File: src/rtl/adc_serial_reg_receiver.sv
// 3-wire (Select/Sclk/Sdata) write responder: oversampled on Clock, deframes
// 32-bit frames, checks the header and commits data to a 16x16 register file.
module adc_serial_reg_receiver #(
    parameter int          SYNC_STAGES = 2,
    parameter logic [11:0] HEADER      = 12'h001,
    parameter logic [3:0]  DES_ADDR    = 4'hD,
    parameter int          DES_BIT     = 7,
    parameter logic [15:0] REG_RESET   = 16'h0000
) (
    input  logic        Clock,
    input  logic        Reset,
    input  logic        InSclk,
    input  logic        InSdata,
    input  logic        InSelect,
    input  logic [3:0]  RdAddr,
    output logic [15:0] RdData,
    output logic        WrStrobe,
    output logic [3:0]  WrAddr,
    output logic [15:0] WrData,
    output logic        DesEnable,
    output logic        FrameError,
    output logic        HeaderError,
    output logic        Busy
);

    typedef enum logic [1:0] {
        IDLE  = 2'd0,
        SHIFT = 2'd1,
        CHECK = 2'd2
    } state_t;

    localparam logic [5:0] COUNT_SAT = 6'd33;

    logic [SYNC_STAGES-1:0] sclk_sync_q, sdata_sync_q, sel_sync_q;
    logic                   sclk_prev_q, sel_prev_q;
    logic                   sclk_s, sdata_s, sel_s;
    logic                   sclk_rise, sel_fall, sel_rise;

    state_t      state_q, state_d;
    logic [5:0]  count_q, count_d;
    logic [31:0] shreg_q, shreg_d;
    logic [15:0] regs_q [16];

    // Synchronizers idle at Sclk=0, Sdata=0, Select=1 so reset never fakes an edge.
    // NOTE: sequential state uses non-blocking (<=) so every flop samples pre-edge values.
    always_ff @(posedge Clock) begin
        if (Reset) begin
            sclk_sync_q  <= '0;
            sdata_sync_q <= '0;
            sel_sync_q   <= '1;
            sclk_prev_q  <= 1'b0;
            sel_prev_q   <= 1'b1;
        end else begin
            sclk_sync_q  <= {sclk_sync_q[SYNC_STAGES-2:0], InSclk};
            sdata_sync_q <= {sdata_sync_q[SYNC_STAGES-2:0], InSdata};
            sel_sync_q   <= {sel_sync_q[SYNC_STAGES-2:0], InSelect};
            sclk_prev_q  <= sclk_s;
            sel_prev_q   <= sel_s;
        end
    end

    assign sclk_s    = sclk_sync_q[SYNC_STAGES-1];
    assign sdata_s   = sdata_sync_q[SYNC_STAGES-1];
    assign sel_s     = sel_sync_q[SYNC_STAGES-1];
    assign sclk_rise = sclk_s & ~sclk_prev_q;
    assign sel_fall  = ~sel_s & sel_prev_q;
    assign sel_rise  = sel_s & ~sel_prev_q;

    always_ff @(posedge Clock) begin
        if (Reset) begin
            state_q <= IDLE;
            count_q <= '0;
            shreg_q <= '0;
        end else begin
            state_q <= state_d;
            count_q <= count_d;
            shreg_q <= shreg_d;
        end
    end

    // NOTE: every always_comb output gets a default first, so no path can infer a latch.
    always_comb begin
        state_d     = state_q;
        count_d     = count_q;
        shreg_d     = shreg_q;
        WrStrobe    = 1'b0;
        FrameError  = 1'b0;
        HeaderError = 1'b0;
        unique case (state_q)
            IDLE: begin
                if (sel_fall) begin
                    state_d = SHIFT;
                    count_d = '0;
                end
            end
            SHIFT: begin
                // A coincident Sclk rise is shifted in before CHECK looks at the count.
                if (sclk_rise) begin
                    shreg_d = {shreg_q[30:0], sdata_s};
                    count_d = (count_q == COUNT_SAT) ? COUNT_SAT : count_q + 6'd1;
                end
                if (sel_rise) state_d = CHECK;
            end
            CHECK: begin
                if (count_q != 6'd32)               FrameError  = 1'b1;
                else if (shreg_q[31:20] != HEADER)  HeaderError = 1'b1;
                else                                WrStrobe    = 1'b1;
                state_d = IDLE;
            end
            default: state_d = IDLE;
        endcase
    end

    // NOTE: the register file is reset explicitly because REG_RESET is a visible contract.
    always_ff @(posedge Clock) begin
        if (Reset) begin
            for (int i = 0; i < 16; i++) regs_q[i] <= REG_RESET;
            WrAddr <= '0;
            WrData <= '0;
        end else if (WrStrobe) begin
            regs_q[shreg_q[19:16]] <= shreg_q[15:0];
            WrAddr                 <= shreg_q[19:16];
            WrData                 <= shreg_q[15:0];
        end
    end

    assign RdData    = regs_q[RdAddr];
    assign DesEnable = regs_q[DES_ADDR][DES_BIT];
    assign Busy      = (state_q != IDLE);

endmodule

File: config.mk
export PLATFORM = asap7
export DESIGN_NAME = adc_serial_reg_receiver
export DESIGN_NICKNAME = d
export VERILOG_FILES = /design/src/rtl/adc_serial_reg_receiver.sv
export SDC_FILE = /design/constraint.sdc
export NUM_CORES = 1
export LEC_CHECK = 0
export BUFFER_PORTS_ARGS = -buffer_cell BUFx2_ASAP7_75t_R
export CORE_MARGIN = 2
export CORE_UTILIZATION = 60
export CORNER = BC
export CTS_CLUSTER_DIAMETER = 20
export DETAILED_ROUTE_END_ITERATION = 6
export HOLD_SLACK_MARGIN = 8.0
export PLACE_DENSITY = 0.8
export REMOVE_ABC_BUFFERS = 1
export SETUP_SLACK_MARGIN = 20.0
export SYNTH_ARGS = -nofsm -noshare
export SYNTH_HDL_FRONTEND = slang
export SYNTH_SLANG_ARGS = --single-unit
File: constraint.sdc
# times in ps, capacitances in fF
create_clock -name Clock -period 270 [get_ports Clock]
set_input_delay 54 -clock Clock [delete_from_list [all_inputs] [get_ports Clock]]
set_output_delay 54 -clock Clock [all_outputs]
set_load 1 [all_outputs]
==> results of run 1 <==
==> sequential cells by signal, indices dropped and copies added (netlist names), 2 cells and up <==
register      cells
shreg_q          32
count_q           6
WrData           16
sdata_sync_q      2
sclk_sync_q       2
regs_q          256
state_q           2
WrAddr            4
sel_sync_q        2
==> cell usage after synthesis <==
master / n / area share, %
OR5x1: 2 / 0.10
NOR2x1: 10 / 0.38
OA211x2: 419 / 21
DFFHQNx1: 324 / 41
OAI22x1: 1 / 0.063
AND4x1: 8 / 0.35
BUFx2: 154 / 4.9
AO21x1: 2 / 0.076
BUFx6f: 15 / 0.95
AOI21x1: 2 / 0.10
INVx1: 306 / 5.8
BUFx12f: 1 / 0.11
OR3x1: 37 / 1.4
BUFx3: 13 / 0.49
OAI21x1: 21 / 1.1
AND5x2: 16 / 2.0
AOI211x1: 1 / 0.076
OR2x2: 4 / 0.15
AND2x2: 13 / 0.49
AND5x1: 3 / 0.15
OA21x2: 3 / 0.13
MAJx2: 1 / 0.057
OR4x1: 18 / 0.80
AND3x1: 20 / 0.76
NAND2x1: 427 / 16
OA33x2: 17 / 1.1
==> worst paths after layout <==
kind,start,end,slack [ps],cells past startpoint
worst max register to register,shreg_q[24],regs_q[1][9],19,9
worst min register to register,sel_sync_q[0],sel_sync_q[1],30,1
worst max-delay path,RdAddr[0],RdData[15],-0.9,7
worst min-delay path,InSdata,sdata_sync_q[0],19,4
==> power by group through the flow <==
stage	Combinational (mW)	Sequential (mW)	Clock, mW
floorplan	0.124	1.89	0
global placement	0.226	1.88	0
detailed placement	0.228	1.88	0
CTS	0.235	1.83	1.43
global route	0.248	1.82	1.50
finish	0.239	1.83	1.43
==> worst max-delay path: cells and delay by family <==
family          cells  cell delay [ps]
buf+inv             3               63
simple gates        3               50
compound gates      1               29
==> layout by cell type (no fill, tap or decap), drive strengths merged <==
| master | n |
|---|---|
| OA211 | 419 |
| OA33 | 17 |
| AOI21 | 2 |
| BUF | 250 |
| MAJ | 1 |
| OR5 | 2 |
| OR4 | 18 |
| OR2 | 4 |
| OAI22 | 1 |
| AND4 | 8 |
| OA21 | 3 |
| NOR2 | 10 |
| DFFHQN | 324 |
| AND5 | 19 |
| OR3 | 37 |
| OAI21 | 21 |
| AND3 | 20 |
| AOI211 | 1 |
| AO21 | 2 |
| AND2 | 13 |
| NAND2 | 427 |
| INV | 306 |
==> final cells by class <==
cell class / count / area, sq um / area share (%)
Multi-Input combinational cell: 1025 / 108 / 43.1
Tap cell: 142 / 4.14 / 1.66
Clock buffer: 60 / 8.79 / 3.51
Timing Repair Buffer: 190 / 21.3 / 8.53
Sequential cell: 324 / 94.5 / 37.8
Inverter: 306 / 13.5 / 5.38
==> logic make-up after synthesis <==
logic type / Yosys count
flip-flops: 324
adder cells (fa/ha/maj): 1
buffers and inverters: 489
AO/OA/AOI/OAI: 466
AND/OR/NAND/NOR: 558
==> timing repair <==
item	in CTS	in global routing
cloned	2	14
setup buffers	28	6
endpoints found under the setup margin	19	200
pin swaps	21	32
hold buffers	8	0
gates resized for setup	24	48
endpoints found under the hold margin	4	0
==> metal layers <==
metal,vias to the layer above,share of wire (%)
M3,1158,49
M1,6248,-
M5,3,2.2
M4,109,14
M6,2,0.041
M2,8902,35
M7,-,0.021
==> stage by stage <==
step	setup TNS (ps)	power, mW	hold WS (ps)
2_1_floorplan	-80619	2.01	30.4
3_3_place_gp	0	2.11	31.0
3_5_place_dp	0	2.11	31.4
4_1_cts	0	3.49	14.5
5_1_grt	0	3.57	13.5
6_report	-0.858	3.50	18.8
==> results_dict.tcl, run 1 <==
set metrics [dict create \
    outcome "complete, but fails checks" \
    violations "setup timing" \
    vias_per_cell 8.02 \
    cts_made_buffers 38 \
    slew_violations 0 \
    pwr-share-clk_pct 41.0 \
    grt_pass1_wl_mm 7.26 \
    cpPeakStageDelay_ps 30 \
    cts_sinks 324 \
    drive_gt1_share_pct 38.5 \
    hp-class "input port to register" \
    power.density_nw_per_um2 14000 \
    die_h_um 23.6 \
    power.switching_mw 0.773 \
    finClkSkew_ps 4.78 \
    tightest_slew_ps 168 \
    coreArea_sq_um 374 \
    rsz0062_at_grt "yes" \
    grt_util_m3_pct 20.2 \
    cts_root_buffer "BUFx4" \
    drv_cap 0 \
    cts_tree "built" \
    dp_hpwl_mm 2.97 \
    drtAntennaViolNets 0 \
    path_max_fanout 46 \
    period_needed_ps 271 \
    fill_cells 1809 \
    pre_cts_ws_ps 8.80 \
    clk_latency_ps 71 \
    ys_seq_area_share_pct 41.0 \
    io_buffer_count 49 \
    internal_power_mw 2.72 \
    dp_cells 1929 \
    placed_area_sq_um 233 \
    fin_ws_ps -0.858 \
    synthCells 1838 \
    yosys.area_share.simple_pct 22.8 \
    die_w_um 23.6 \
    vias 16400 \
    synth-xor-area-share_pct 0 \
    period_share_pct 100 \
    area_delta_synth_final_pct 8.66 \
    crit_slowest_cell "BUFx24" \
    vdd_ir_drop_max_mv 4.77 \
    firstDrtPassIters 4 \
    top_usage_layer "M2" \
    ys_warn_count 1 \
    combinationalPowerShare_pct 6.8 \
    path_clk_slew_ps 11 \
    swShare_pct 22.1 \
    grt_overflow_total 0 \
    clk_path_buf_depth 3 \
    gp_congestion 0.581 \
    setup_viol 1 \
    ys_types 26 \
    wl_m4_um 667 \
    start_kind "input port" \
    placementRows 71 \
    m4_usage_pct 1.94 \
    fin_area_sq_um 250 \
    grt_usage_pct 9.71 \
    slew_headroom_pct 47.5 \
    synthAdderAreaFrac_pct 0.0570 \
    num_io_pins 50 \
    syn_avg_cell_area_sq_um 0.125 \
    wirelength_mm 4.88 \
    grt_pass1_vias 14400 \
    die_area_sq_um 556 \
    wire_per_inst_um 2.38 \
    htree_levels 2 \
    synth_compound_area_share_pct 23.8 \
    leakage_nw 190 \
    cp-end-kind "output pin" \
    grt_max_degree 81 \
    critical_path_required_ps 216 \
    m2_usage_pct 22.9 \
    ys_seq_elements 324 \
    crit_chain "BUFx3 -> BUFx24 -> NAND2x1 -> OA211x2 -> OR4x1 -> AND3x1 -> BUFx2" \
    cp.arrival_ps 217 \
    max_freq_ghz 3.69 \
    power_frac_seq_pct 52.2 \
    wl_m2_mm 1.71 \
    finalHoldViolCount 0 \
    syn_area_sq_um 230 \
    drc 0 \
    diodes 0 \
    initial_core_util_pct 61.6 \
    wl_m3_mm 2.39 \
    drt-initial-drc-count 627 \
    nets 1894 \
    worstSetupPathType "input port to output pin" \
    synth_comb_area_leader "compound AO/OA/AOI/OAI gates" \
    fin_util_pct 66.9 \
    layout.cells.non_filler 2047 \
]
No activity file was read; power rests on OpenSTA's default activity.
==> run 2: changes to the inputs <==
--- a/config.mk
+++ b/config.mk
@@ -5,6 +5,7 @@
 export SDC_FILE = /design/constraint.sdc
 export NUM_CORES = 1
 export LEC_CHECK = 0
+export ABC_CLOCK_PERIOD_IN_PS = 270
 export BUFFER_PORTS_ARGS = -buffer_cell BUFx2_ASAP7_75t_R
 export CORE_MARGIN = 2
 export CORE_UTILIZATION = 60
@@ -12,7 +13,7 @@
 export CTS_CLUSTER_DIAMETER = 20
 export DETAILED_ROUTE_END_ITERATION = 6
 export HOLD_SLACK_MARGIN = 8.0
-export PLACE_DENSITY = 0.8
+export PLACE_DENSITY = 0.79
 export REMOVE_ABC_BUFFERS = 1
 export SETUP_SLACK_MARGIN = 20.0
 export SYNTH_ARGS = -nofsm -noshare
==> run 2 against run 1 <==
The flow still finishes with violations (setup timing). Clock power grew 15%. Cell area shrank 0.64%. Clock skew shrank 0.066 ps. Worst setup slack lost 4.2 ps. Sequential cell count is the same. First-iteration DRC count grew 10%. Register-to-register slack lost 7 ps. Largest cell class unchanged. Highest routed layer is now M5.
==> results_dict.tcl, run 2 (same netlist as run 1, synthesis figures left out) <==
set metrics [dict create \
    cts_made_buffers 38 \
    worstRegToRegCells 8 \
    placed_area_sq_um 233 \
    leakage_nw 186 \
    top_register "regs_q" \
    diodes 0 \
    seqCellArea_sq_um 94.5 \
    clk_latency_ps 73 \
    crit_slowest_cell "DFFHQNx1" \
    total_power_mw 3.70 \
    wire_per_inst_um 2.45 \
    slew_violations 0 \
    holdWs_ps 18.5 \
    outcome "complete, but fails checks" \
    io_buffer_count 49 \
    area_delta_synth_final_pct 7.97 \
    cpPeakStageDelay_ps 41 \
    path_clk_slew_ps 12 \
    wirelength_mm 5.00 \
    wl_m4_um 630 \
    crit_chain "AND4x1 -> AND5x2 -> BUFx6f -> BUFx6f -> NOR2x2 -> BUFx3" \
    grt_max_degree 72 \
    fill_cells 1881 \
    path_buf_inv 3 \
    finClkSkew_ps 4.71 \
    violations "setup timing" \
    grt_overflow_total 0 \
    timing.rr.end "regs_q[4][9]" \
    vias 16500 \
    largestRegisters "regs_q x256, shreg_q x32, WrData x16" \
    dp_hpwl_mm 3.20 \
    power.density_nw_per_um2 14900 \
    path_max_fanout 2 \
    initial_core_util_pct 61.6 \
    placementRows 71 \
    num_io_pins 50 \
    grt_pass1_wl_mm 7.58 \
    fin_ws_ps -5.02 \
    min_to "sdata_sync_q[0]" \
    r2r_start "shreg_q[26]" \
    setup_viol 1 \
    die_area_sq_um 556 \
    die_w_um 23.6 \
    vias_per_cell 8.05 \
    crit_family "simple AND/OR/NAND/NOR gates" \
    drtAntennaViolNets 0 \
    fin_area_sq_um 249 \
    cts_sinks 324 \
    drv_cap 0 \
    regToRegSetupSlack_ps 13 \
    period_share_pct 102 \
    clk_path_buf_depth 3 \
    wl_m2_mm 1.84 \
    worstSetupPathType "register to output pin" \
    slew_headroom_pct 46.4 \
    mostFrequentLayoutCell "NAND2x1" \
    drc 0 \
    cts_root_buffer "BUFx4" \
    largest_register_ff_count 256 \
    cts_tree "built" \
    drive_gt1_share_pct 38.4 \
    hp-start "InSdata" \
    period_needed_ps 275 \
    cp-end-kind "output pin" \
    vdd_ir_drop_max_mv 5.79 \
    max_freq_ghz 3.64 \
    coreArea_sq_um 374 \
    critical_path_required_ps 216 \
    nets 1883 \
    start_kind "register" \
    tightest_slew_ps 171 \
    die_h_um 23.6 \
    wl_m3_mm 2.44 \
    grt_usage_pct 10.4 \
    cp_common_cell "BUFx6f" \
    firstDrtPassIters 4 \
    htree_levels 2 \
    hp-class "input port to register" \
    grt_pass1_vias 14300 \
    holdPathStages 4 \
    pre_cts_ws_ps 12.1 \
    cp.arrival_ps 221 \
    final_cell_mix "NAND2x1, OA211x2, DFFHQNx1" \
    multi_input_area_sq_um 108 \
    finalHoldViolCount 0 \
    drt-initial-drc-count 692 \
    gp_congestion 0.578 \
    rsz0062_at_grt "yes" \
]
run 2: metrics by stage:
stage	util, %	instances	TNS [ps]
after global placement	62.3	1933	0
after detailed placement	62.3	1933	0
after CTS	66.2	2032	-6.98
after global routing	66.5	2044	-24.2
final	66.5	2044	-5.02
after floorplan	-	1655	-80619
run 2: routing by layer:
metal	vias to the layer above	track usage (%)	share of wire, %
M1	6234	-	-
M2	8961	25.2	37
M7	-	0	0
M3	1165	21.3	49
M4	95	2.12	13
M5	0	1.67	1.7
M6	0	0	0
run 2: area by class of cell:
class / count / share of cell area [%]
clock buffer: 68 / 4.25
inverter: 306 / 5.41
multi-input combinational: 1025 / 43.4
sequential: 324 / 38.0
tap: 142 / 1.67
timing repair buffer: 179 / 7.23
run 2: worst max-delay path by stage:
stage           startpoint       endpoint  slack, ps  cells after the start
3_5_place_dp     RdAddr[0]      RdData[0]         12                      7
5_1_grt        shreg_q[26]    HeaderError        -15                      6
3_3_place_gp     RdAddr[1]     RdData[12]         14                      8
2_1_floorplan        Reset  regs_q[15][0]       -305                      4
6_report       shreg_q[26]    HeaderError         -5                      6
4_1_cts        shreg_q[26]    HeaderError         -7                      6
run 2: report_power, final:
part / leakage (nW) / switching (mW) / total, mW / internal [mW]
clock: 8.98 / 0.667 / 1.64 / 0.972
combinational: 124 / 0.127 / 0.237 / 0.110
sequential: 53.5 / 0.00759 / 1.82 / 1.82
run 2: repair_timing:
action / CTS / global route
pin swaps: 33 / 26
resized for setup: 37 / 2
setup buffers: 24 / 11
endpoints found under the hold margin: 3 / 0
gates cloned: 1 / 1
setup endpoints to repair: 19 / 200
hold buffers: 6 / 0
run 2: worst min-delay path, stage by stage:
cell    delay (ps)
BUFx2           11
BUFx2           12
BUFx2           12
AND2x2          13
